<file path="config.mk">
export PLATFORM = asap7
export DESIGN_NAME = matrix_row_mem_flat
export DESIGN_NICKNAME = d
export VERILOG_FILES = /design/src/rtl/matrix_row_mem_pkg.sv /design/src/rtl/matrix_row_mem_if.sv /design/src/rtl/mem_rd_pipe.sv /design/src/rtl/matrix_row_mem.sv /design/src/flat_wrapper.sv
export SDC_FILE = /design/constraint.sdc
export NUM_CORES = 2
export LEC_CHECK = 0
export BUFFER_PORTS_ARGS = -buffer_cell BUFx2_ASAP7_75t_R
export CELL_PAD_IN_SITES_DETAIL_PLACEMENT = 1
export CELL_PAD_IN_SITES_GLOBAL_PLACEMENT = 1
export CORE_MARGIN = 1
export CORE_UTILIZATION = 50
export CORNER = BC
export DETAILED_ROUTE_END_ITERATION = 10
export HOLD_SLACK_MARGIN = 12.0
export PLACE_DENSITY = 0.81
export SETUP_SLACK_MARGIN = 50.0
export SLEW_MARGIN = 20
export SYNTH_ARGS = -nofsm -noshare
export SYNTH_HDL_FRONTEND = slang
export SYNTH_SLANG_ARGS = --single-unit
</file>
<file path="constraint.sdc">
# times in ps, capacitances in fF
create_clock -name clk -period 560 [get_ports clk]
set_clock_uncertainty 10 [all_clocks]
set_input_delay 56 -clock clk [delete_from_list [all_inputs] [get_ports clk]]
set_output_delay 56 -clock clk [all_outputs]
set_load 1 [all_outputs]
</file>
<file path="src/rtl/matrix_row_mem_pkg.sv">
// Shared types and default geometry for the matrix-row store.
package matrix_row_mem_pkg;

    typedef enum logic {
        IDLE  = 1'b0,
        CLEAR = 1'b1
    } state_e;

    localparam int DEF_DATA_W   = 256;
    localparam int DEF_ELEM_W   = 16;
    localparam int DEF_DEPTH    = 8;
    localparam int DEF_ADDR_W   = 8;
    localparam int DEF_READ_LAT = 1;

    // Number of element lanes packed into one row.
    function automatic int lanes(input int data_w, input int elem_w);
        return data_w / elem_w;
    endfunction

endpackage

</file>
<file path="src/rtl/matrix_row_mem_if.sv">
// Request/response bundle between the execution engine and the row store.
interface matrix_row_mem_if
    import matrix_row_mem_pkg::*;
#(
    parameter int DATA_W = DEF_DATA_W,
    parameter int ELEM_W = DEF_ELEM_W,
    parameter int ADDR_W = DEF_ADDR_W,
    parameter int LANES  = lanes(DATA_W, ELEM_W)
);

    logic              memReqValid;
    logic              memReqReady;
    logic              memRW;
    logic [ADDR_W-1:0] memAddr;
    logic [DATA_W-1:0] memWrite;
    logic [LANES-1:0]  memLaneEn;
    logic              memClr;
    logic [DATA_W-1:0] memBus;
    logic              memBusValid;
    logic              memErr;
    logic              memBusy;

    modport master (
        output memReqValid, memRW, memAddr, memWrite, memLaneEn, memClr,
        input  memReqReady, memBus, memBusValid, memErr, memBusy
    );

    modport slave (
        input  memReqValid, memRW, memAddr, memWrite, memLaneEn, memClr,
        output memReqReady, memBus, memBusValid, memErr, memBusy
    );

endinterface

</file>
<file path="src/rtl/mem_rd_pipe.sv">
// Fixed-latency read-return pipeline carrying {valid, err, data}.
// Data registers only load on a valid beat, so the last stage holds the
// most recent read result between reads.
module mem_rd_pipe #(
    parameter int DATA_W = 256,
    parameter int LAT    = 1
) (
    input  logic              clk,
    input  logic              rst,
    input  logic              valid_i,
    input  logic              err_i,
    input  logic [DATA_W-1:0] data_i,
    output logic              valid_o,
    output logic              err_o,
    output logic [DATA_W-1:0] data_o
);

    logic [LAT-1:0]    valid_q;
    logic [LAT-1:0]    err_q;
    logic [DATA_W-1:0] data_q [LAT];

    // Shift the read beat through LAT stages; reset squashes in-flight beats.
    always_ff @(posedge clk) begin
        if (rst) begin
            valid_q <= '0;
            err_q   <= '0;
            for (int s = 0; s < LAT; s++) begin
                data_q[s] <= '0;
            end
        end else begin
            valid_q[0] <= valid_i;
            err_q[0]   <= valid_i & err_i;
            if (valid_i) begin
                data_q[0] <= data_i;
            end
            for (int s = 1; s < LAT; s++) begin
                valid_q[s] <= valid_q[s-1];
                err_q[s]   <= err_q[s-1];
                if (valid_q[s-1]) begin
                    data_q[s] <= data_q[s-1];
                end
            end
        end
    end

    assign valid_o = valid_q[LAT-1];
    assign err_o   = err_q[LAT-1];
    assign data_o  = data_q[LAT-1];

endmodule

</file>
<file path="src/rtl/matrix_row_mem.sv">
// Clocked matrix-row store: lane-masked writes, fixed-latency reads,
// out-of-range flagging and a self-timed bulk-clear sequencer.
module matrix_row_mem
    import matrix_row_mem_pkg::*;
#(
    parameter int DATA_W   = DEF_DATA_W,
    parameter int ELEM_W   = DEF_ELEM_W,
    parameter int DEPTH    = DEF_DEPTH,
    parameter int ADDR_W   = DEF_ADDR_W,
    parameter int READ_LAT = DEF_READ_LAT
) (
    input  logic           clk,
    input  logic           rst,
    matrix_row_mem_if.slave mem_if
);

    localparam int LANES = lanes(DATA_W, ELEM_W);
    localparam int IDX_W = (DEPTH > 1) ? $clog2(DEPTH) : 1;
    localparam logic [ADDR_W:0]  DEPTH_X  = (ADDR_W + 1)'(DEPTH);
    localparam logic [IDX_W-1:0] LAST_IDX = IDX_W'(DEPTH - 1);

    // Elaboration-time parameter sanity.
    generate
        if ((READ_LAT != 1) && (READ_LAT != 2)) begin : g_bad_lat
            $error("matrix_row_mem: READ_LAT must be 1 or 2");
        end
        if ((DATA_W % ELEM_W) != 0) begin : g_bad_elem
            $error("matrix_row_mem: DATA_W must be a multiple of ELEM_W");
        end
        if ((64'(1) << ADDR_W) < 64'(DEPTH)) begin : g_bad_addr
            $error("matrix_row_mem: ADDR_W too narrow for DEPTH");
        end
    endgenerate

    state_e            state_q;
    state_e            state_d;
    logic [IDX_W-1:0]  cnt_q;
    logic [IDX_W-1:0]  cnt_d;
    logic              clr_wr_s;
    logic              wr_err_q;

    logic [DATA_W-1:0] mem_q [DEPTH];

    logic              ready_s;
    logic              in_range_s;
    logic              wr_acc_s;
    logic              rd_acc_s;
    logic [IDX_W-1:0]  idx_s;
    logic [DATA_W-1:0] rd_data_s;

    logic              pipe_valid_s;
    logic              pipe_err_s;
    logic [DATA_W-1:0] pipe_data_s;

    // A pending clear always beats a host request in the same cycle.
    assign ready_s    = (state_q == IDLE) && !mem_if.memClr && !rst;
    assign in_range_s = ({1'b0, mem_if.memAddr} < DEPTH_X);
    assign idx_s      = mem_if.memAddr[IDX_W-1:0];
    assign wr_acc_s   = mem_if.memReqValid && ready_s && !mem_if.memRW;
    assign rd_acc_s   = mem_if.memReqValid && ready_s &&  mem_if.memRW;

    // Combinational row fetch; out-of-range reads return zero.
    always_comb begin
        rd_data_s = '0;
        if (in_range_s) begin
            rd_data_s = mem_q[idx_s];
        end else begin
            rd_data_s = '0;
        end
    end

    // Next-state logic for the clear sequencer.
    always_comb begin
        state_d  = state_q;
        cnt_d    = cnt_q;
        clr_wr_s = 1'b0;
        case (state_q)
            IDLE: begin
                cnt_d = '0;
                if (mem_if.memClr) begin
                    state_d = CLEAR;
                end else begin
                    state_d = IDLE;
                end
            end
            CLEAR: begin
                clr_wr_s = 1'b1;
                if (cnt_q == LAST_IDX) begin
                    state_d = IDLE;
                    cnt_d   = '0;
                end else begin
                    state_d = CLEAR;
                    cnt_d   = cnt_q + IDX_W'(1);
                end
            end
            default: begin
                state_d = IDLE;
                cnt_d   = '0;
            end
        endcase
    end

    // Sequencer state and row counter.
    always_ff @(posedge clk) begin
        if (rst) begin
            state_q <= IDLE;
            cnt_q   <= '0;
        end else begin
            state_q <= state_d;
            cnt_q   <= cnt_d;
        end
    end

    // Row array: clear-sequencer zeroing or lane-masked host write; never reset.
    always_ff @(posedge clk) begin
        if (!rst && clr_wr_s) begin
            mem_q[cnt_q] <= '0;
        end else if (wr_acc_s && in_range_s) begin
            for (int l = 0; l < LANES; l++) begin
                if (mem_if.memLaneEn[l]) begin
                    mem_q[idx_s][l*ELEM_W +: ELEM_W] <= mem_if.memWrite[l*ELEM_W +: ELEM_W];
                end
            end
        end
    end

    // One-cycle error pulse for a rejected out-of-range write.
    always_ff @(posedge clk) begin
        if (rst) begin
            wr_err_q <= 1'b0;
        end else begin
            wr_err_q <= wr_acc_s && !in_range_s;
        end
    end

    mem_rd_pipe #(
        .DATA_W (DATA_W),
        .LAT    (READ_LAT)
    ) u_rd_pipe (
        .clk     (clk),
        .rst     (rst),
        .valid_i (rd_acc_s),
        .err_i   (!in_range_s),
        .data_i  (rd_data_s),
        .valid_o (pipe_valid_s),
        .err_o   (pipe_err_s),
        .data_o  (pipe_data_s)
    );

    assign mem_if.memReqReady = ready_s;
    assign mem_if.memBus      = pipe_data_s;
    assign mem_if.memBusValid = pipe_valid_s;
    assign mem_if.memErr      = pipe_err_s | wr_err_q;
    assign mem_if.memBusy     = (state_q == CLEAR);

endmodule

</file>
<file path="src/flat_wrapper.sv">
// flat-port wrapper written by rule: the top's interface ports become plain ports
module matrix_row_mem_flat import matrix_row_mem_pkg::*;
#(
    parameter int DATA_W   = DEF_DATA_W,
    parameter int ELEM_W   = DEF_ELEM_W,
    parameter int DEPTH    = DEF_DEPTH,
    parameter int ADDR_W   = DEF_ADDR_W,
    parameter int READ_LAT = DEF_READ_LAT
)
  (clk, rst, mem_if_memReqValid, mem_if_memRW, mem_if_memAddr, mem_if_memWrite, mem_if_memLaneEn, mem_if_memClr, mem_if_memReqReady, mem_if_memBus, mem_if_memBusValid, mem_if_memErr, mem_if_memBusy);
  matrix_row_mem_if #(.DATA_W(DATA_W), .ELEM_W(ELEM_W), .ADDR_W(ADDR_W)) mem_if_i ();
  input  logic clk;
  input  logic rst;
  input wire logic [$bits(mem_if_i.memReqValid)-1:0] mem_if_memReqValid;
  input wire logic [$bits(mem_if_i.memRW)-1:0] mem_if_memRW;
  input wire logic [$bits(mem_if_i.memAddr)-1:0] mem_if_memAddr;
  input wire logic [$bits(mem_if_i.memWrite)-1:0] mem_if_memWrite;
  input wire logic [$bits(mem_if_i.memLaneEn)-1:0] mem_if_memLaneEn;
  input wire logic [$bits(mem_if_i.memClr)-1:0] mem_if_memClr;
  output wire logic [$bits(mem_if_i.memReqReady)-1:0] mem_if_memReqReady;
  output wire logic [$bits(mem_if_i.memBus)-1:0] mem_if_memBus;
  output wire logic [$bits(mem_if_i.memBusValid)-1:0] mem_if_memBusValid;
  output wire logic [$bits(mem_if_i.memErr)-1:0] mem_if_memErr;
  output wire logic [$bits(mem_if_i.memBusy)-1:0] mem_if_memBusy;
  assign mem_if_i.memReqValid = mem_if_memReqValid;
  assign mem_if_i.memRW = mem_if_memRW;
  assign mem_if_i.memAddr = mem_if_memAddr;
  assign mem_if_i.memWrite = mem_if_memWrite;
  assign mem_if_i.memLaneEn = mem_if_memLaneEn;
  assign mem_if_i.memClr = mem_if_memClr;
  assign mem_if_memReqReady = mem_if_i.memReqReady;
  assign mem_if_memBus = mem_if_i.memBus;
  assign mem_if_memBusValid = mem_if_i.memBusValid;
  assign mem_if_memErr = mem_if_i.memErr;
  assign mem_if_memBusy = mem_if_i.memBusy;
  matrix_row_mem #(.DATA_W(DATA_W), .ELEM_W(ELEM_W), .DEPTH(DEPTH), .ADDR_W(ADDR_W), .READ_LAT(READ_LAT)) u_core (.clk(clk), .rst(rst), .mem_if(mem_if_i));
endmodule
</file>
Yosys cells after proc, flatten, opt, wreduce, memory -nomap -nowiden
Memories as Yosys holds them, arrays and structs flattened.
Index checks and enable logic that the tools add are counted.
Widths: inputs -> output; s select.
{"block": "op_classes", "reduce_logical": 14, "bitwise_logic": 3, "order_cmp": 1, "muxes": 83, "n_eq_ne": 1, "n_addsub": 1}
{"op": "$mux 256", "n": 3}
{"op": "$reduce_or 256->1", "n": 2}
{"op": "$mux 1", "n": 75}
{"op": "$mux 16", "n": 1}
{"op": "$logic_and 1x1->1", "n": 8}
{"op": "$lt 8x4->1 const B", "n": 1}
{"op": "$mux 3", "n": 2}
{"op": "$pmux 3 s2", "n": 1}
{"op": "$logic_not 1->1", "n": 4}
{"op": "$add 3x1->3 const B", "n": 1}
{"op": "$eq 3x3->1 const B", "n": 1}
{"op": "$pmux 1 s2", "n": 1}
{"op": "$and 1x1->1", "n": 1}
{"op": "$not 1->1", "n": 1}
{"op": "$or 1x1->1", "n": 1}
{"block": "word_totals", "ff_bits": 7, "wordCells": 110, "ramBits": 2304, "memories": 2, "out_inout_bits": 260}
{"memory": "u_core.mem_q", "words": 8, "width": 256, "rd": 1, "rd_clocked_by_memory_dff": 0, "write_ports": 1, "line_no": "matrix_row_mem.sv:42", "rtl": "logic [DATA_W-1:0] mem_q [DEPTH];"}
{"memory": "u_core.u_rd_pipe.data_q", "words": 1, "width": 256, "rd": 1, "rd_clocked_by_memory_dff": 0, "write_ports": 1, "line_no": "mem_rd_pipe.sv:20", "rtl": "logic [DATA_W-1:0] data_q [LAT];"}

Depth between registers and ports, before layout
{"block": "logic_depth", "ltp_word": 11, "mapped_depth": 11, "ltp_nobuf": 6}

Cells and area by module
Synthesis repeated with hierarchy kept, for this count alone.
{"block": "unflattened", "cells_unflattened": 10961, "area_unflattened_um2": 1539.502}
{"mod": "matrix_row_mem", "instances": 1, "seq_area_each_um2": 598.655, "cells_per_inst": 9589, "area_each_um2": 1364.192}
{"mod": "mem_rd_pipe", "instances": 1, "seq_area_each_um2": 75.233, "cells_per_inst": 1372, "area_each_um2": 175.310}

Worst setup path before layout
No wires, ideal clock.
{"block": "synth_timing", "kind": "input -> register", "startpoint": "input port mem_if_memAddr[3]", "endpoint": "memory u_core.mem_q[1][176]", "path_slack_ps": 278.5, "path_buffers": 5, "required_time_ps": 537.2, "cell_stages": 11, "arrival_ps": 258.7, "setup_ps": 12.8, "cell_sequence": "OR4x1 > NOR2x1 > BUFx6f > AO32x2 > BUFx6f > AND4x2 > BUFx6f > AO21x1 > BUFx6f > BUFx12f > OAI22x1"}
{"block": "synth_via", "elab_chain_cells": 7, "elab_cells_between_ends": 54}
{"item": "start, declared", "line_no": "flat_wrapper.sv:16", "rtl": "input wire logic [$bits(mem_if_i.memAddr)-1:0] mem_if_memAddr;"}
{"item": "$lt 8x4->1 (*)", "line_no": "matrix_row_mem.sv:57", "rtl": "assign in_range_s = ({1'b0, mem_if.memAddr} < DEPTH_X);"}
{"item": "$logic_and 1x1->1 (*)", "line_no": "matrix_row_mem.sv:118", "rtl": "end else if (wr_acc_s && in_range_s) begin"}
{"item": "$mux 1", "line_no": "matrix_row_mem.sv:118"}
{"item": "$mux 1", "line_no": "matrix_row_mem.sv:116", "rtl": "if (!rst && clr_wr_s) begin"}
{"item": "$mux 1 (not written as such)", "line_no": "matrix_row_mem.sv:121", "rtl": "mem_q[idx_s][l*ELEM_W +: ELEM_W] <= mem_if.memWrite[l*ELEM_W +: ELEM_W];"}
{"item": "$reduce_or 256->1 (no source line)"}
{"item": "$mux 256 (no source line) (tied with other cells)"}
{"item": "end, declared", "line_no": "matrix_row_mem.sv:42"}
Every way passes the cells marked *; elsewhere a longest branch is shown, timed or not.

Worst setup path after layout
{"block": "layout_timing", "startpoint": "input port mem_if_memAddr[0]", "endpoint": "memory u_core.u_rd_pipe.data_q[0][154]"}
{"block": "layout_via", "elab_chain_cells": 3, "elab_cells_between_ends": 4}
{"item": "$lt 8x4->1 or $mem_v2 8x256 (tied branches)"}
{"item": "$mux 256 (*)", "line_no": "matrix_row_mem.sv:65", "rtl": "if (in_range_s) begin"}
{"item": "$mux 256 (no source line) (*)"}
{"item": "end, declared", "line_no": "mem_rd_pipe.sv:20"}
Marked as above.

==> results.md <==
* Outcome: finished with violations
* Violated checks: max-slew violations
* #FFs+latches synth at 2,311
* IO buf count at 544
* Vias in the first global route at 100,613
* DRT iter0 DRCs at roughly 2,400
* Crit path max-delay family: buffers and inverters
* Max cap viols at 0
* Antenna Nets Post-Route at 0
* Clock Tree Root: BUFx16f
* Largest net degree at the start of global routing at 149
* Mapped cell area at 1490 µm²
* Cts bufs inserted at 122
* GRT Util Overall at 15.6%
* P per Cell Area at just under 9000 nW/µm²
* Crit-path cells: BUFx2 -> BUFx8 -> INVx3 -> BUFx6f -> BUFx16f -> BUFx16f -> AO21x1 -> OR2x2 -> OA211x2 -> OR3x1 -> OAI21x1
* Routed WL at around 43 mm
* Via Count at 108,853
* Peak fanout along the critical path at about 80
* Clk buf depth at 4
* Syn nets at 10,167
* Worst setup EP type: flip-flop
* CP arrival at 550 ps
* DRC at 0
* Syn Area/Cell at 0.151 µm²
* DR pass1 iterations at 5
* Nets@finish at approximately 12,000
* Synth unique cells at 29
* Gpl congestion at 0.571
* Ports at 545
* LEAKAGE at 1170 nW
* Die height at 56.6 µm
* Slew Viols, Final at 74
* Worst skew pair latency at ~110 ps
* Routed length on M3 at between 20 and 25 mm
* Syn. warnings at 1
* Clock transition at path regs at 15 ps
* CTS tree: done
* Slowest CP cell: INVx3
* Slew @ Worst Pin at 371 ps
* Rows at 201
* Hold Fails Final Rpt at 0
* # setup viols final at 0
* M4 wire length at 5.17 mm
* H-tree lvl count at 3
* First-pass GRT wire length at 63.0 mm
* Worst hold path type: flip-flop to flip-flop
* Crit Path Class: input port to flip-flop
* Die ar. at 3200 µm²
* WL per Instance at 3.60 µm
* Setup WS pre-CTS at 82.7 ps
* Fraction of layout cells with a size suffix above 1 at about 40%
* Tcrit/Tclk final at 85.6%
* Max Fclk at roughly 2.1 GHz
* Critical path's most frequent cell: BUFx16f
* Cell count after synthesis at between 9,000 and 10,000
* Unrepaired setup endpoints after global routing: no
* Post_cts resized at 0
* Max VDD drop at roughly 5.4 mV
* Vias/cell at 9.02
* Data required, critical path at between 600 and 700 ps
* Fillers at roughly 19,000
* M2 Routed Length at 15.2 mm
* Ant diodes at 0
* Max-slew headroom at -15.8%
* Initial Utilization at between 50% and 60%
* Final min period at 479 ps
* Post-synthesis sequential area ratio at 45.2%
* TNS Setup at 0 ps
* HPWL Detailed at 24.0 mm
* Aggregate global routing overflow at 0
* CP Launch Type: input port
* Final WS setup at 80.8 ps
* CP peak stage delay at 76 ps
* Clock sink count at about 2,300
* Core ar. at 2960 µm²
* Area Growth Syn to Fin at 10.7%
* Die width at between 50 and 60 µm
* Critical path buffer and inverter count at 6
## report_power, final
part | internal, mW | total [mW] | switching (mW) | leakage, nW
registers | 6.81 | 7.08 | 0.275 | 319
logic | 0.861 | 1.52 | 0.657 | 779
clock network | 3.64 | 5.96 | 2.32 | 71.4
total | 11.3 | 14.6 | 3.25 | 1170
## cell families (layout without fill, tap and decap cells)
logic type / count (synthesis) / count (layout) / synth area share, %
buffers and inverters: 1238 / 2814 / 7.89
AO/OA/AOI/OAI: 3989 / 3989 / 33.0
XOR/XNOR: 1 / 1 / 0.0108
flip-flops: 2311 / 2311 / 45.2
AND/OR/NAND/NOR: 2343 / 2343 / 13.9
## timing repair
action / in CTS / in global routing
setup buffers: 0 / 0
endpoints found under the hold margin: 2092 / 0
hold buffers: 1622 / 0
## layout by cell type (no fill, tap or decap), types with 2 or more instances in the layout
cell type,instances
AND3x2,9
OR4x1,3
DFFHQNx1,2311
BUFx8,2
BUFx2,2176
NOR2x1,3
BUFx12,24
AND4x2,4
INVx1,265
NAND2x2,35
OR5x1,2
OAI22x1,2048
OAI21x1,257
BUFx6f,36
AO32x1,15
BUFx24,128
INVx6,3
INVx3,18
INVx8,4
OR2x2,513
INVx5,4
BUFx4f,19
AND3x1,131
OR3x1,257
AO21x1,1152
AND4x1,3
NAND2x1,352
BUFx16f,16
OA211x2,514
AND2x2,1030
BUFx3,115
## final timing paths
kind / startpoint / end / slack [ps] / cells past startpoint
max: mem_if_memAddr[0] / u_core.u_rd_pipe.data_q[0][154] / 81 / 11
min: u_core.u_rd_pipe.data_q[0][182] / u_core.u_rd_pipe.data_q[0][182] / 25 / 1
max reg2reg: u_core.mem_if.memBusy / u_core.mem_q[1][154] / 144 / 6
min reg2reg: u_core.u_rd_pipe.data_q[0][182] / u_core.u_rd_pipe.data_q[0][182] / 25 / 1
## routing by layer
layer | GRT usage (%) | vias to the layer above | share of wire (%)
M1 | - | 38469 | -
M2 | 35.5 | 61872 | 35
M3 | 33.6 | 7696 | 51
M4 | 4.06 | 812 | 12
M5 | 2.36 | 4 | 2.3
M6 | 0 | 0 | 0.0069
M7 | 0 | - | 0
## cells in the mapped netlist
| library cell | number | area share (%) |
|---|---|---|
| AND4x2 | 4 | 0.031 |
| BUFx6f | 156 | 1.5 |
| NOR2x1 | 3 | 0.018 |
| BUFx12f | 115 | 2.0 |
| OA21x2 | 1 | 0.0068 |
| AND3x1 | 139 | 0.82 |
| XOR2x2 | 1 | 0.011 |
| INVx1 | 268 | 0.79 |
| AND2x2 | 1030 | 6.0 |
| OR5x1 | 2 | 0.016 |
| BUFx3 | 41 | 0.24 |
| OAI21x1 | 257 | 2.0 |
| AO21x1 | 1153 | 6.8 |
| AO32x1 | 15 | 0.12 |
| DFFHQNx1 | 2311 | 45 |
| AO32x2 | 1 | 0.0088 |
| BUFx2 | 626 | 3.1 |
| BUFx4f | 31 | 0.24 |
| BUFx5 | 1 | 0.0078 |
| OR2x2 | 513 | 3.0 |
| AND4x1 | 3 | 0.021 |
| NAND2x1 | 353 | 2.1 |
| AND3x2 | 1 | 0.0068 |
| OA211x2 | 514 | 4.0 |
| OR3x1 | 257 | 1.5 |
| NAND2x2 | 34 | 0.33 |
| OR4x1 | 3 | 0.021 |
| AND5x2 | 1 | 0.020 |
| OAI22x1 | 2048 | 20 |
## registers in the layout, indices dropped and copies added (netlist names)
signal and cells:
u_core.u_rd_pipe.err_o 1, u_core.mem_q 2048, u_core.wr_err_q 1, u_core.cnt_q 3
u_core.u_rd_pipe.valid_o 1, u_core.u_rd_pipe.data_q 256, u_core.mem_if.memBusy 1
## metrics by stage
stage / hold slack (ps) / total power, mW / cell area, µm² / util, % / cells
after detailed placement: 25.0 / 8.56 / 1460 / 49.2 / 10212
after global routing: 20.7 / 14.8 / 1650 / 55.7 / 12063
final: 25.0 / 14.6 / 1650 / 55.7 / 12063
after global placement: 24.5 / 8.53 / 1460 / 49.2 / 10212
after floorplan: 23.5 / 8.39 / 1490 / - / 9882
after CTS: 12.1 / 14.5 / 1650 / 55.6 / 12056
## cell type report
cell class	count	area, µm²	share of cell area, %
multi-input combinational	6333	699	42.4
sequential	2311	674	40.9
timing repair buffer	2324	176	10.7
clock buffer	193	67.6	4.10
tap	605	17.6	1.07
inverter	268	11.8	0.716
clock inverter	29	3.46	0.210
(Power assumes the default switching activity.)
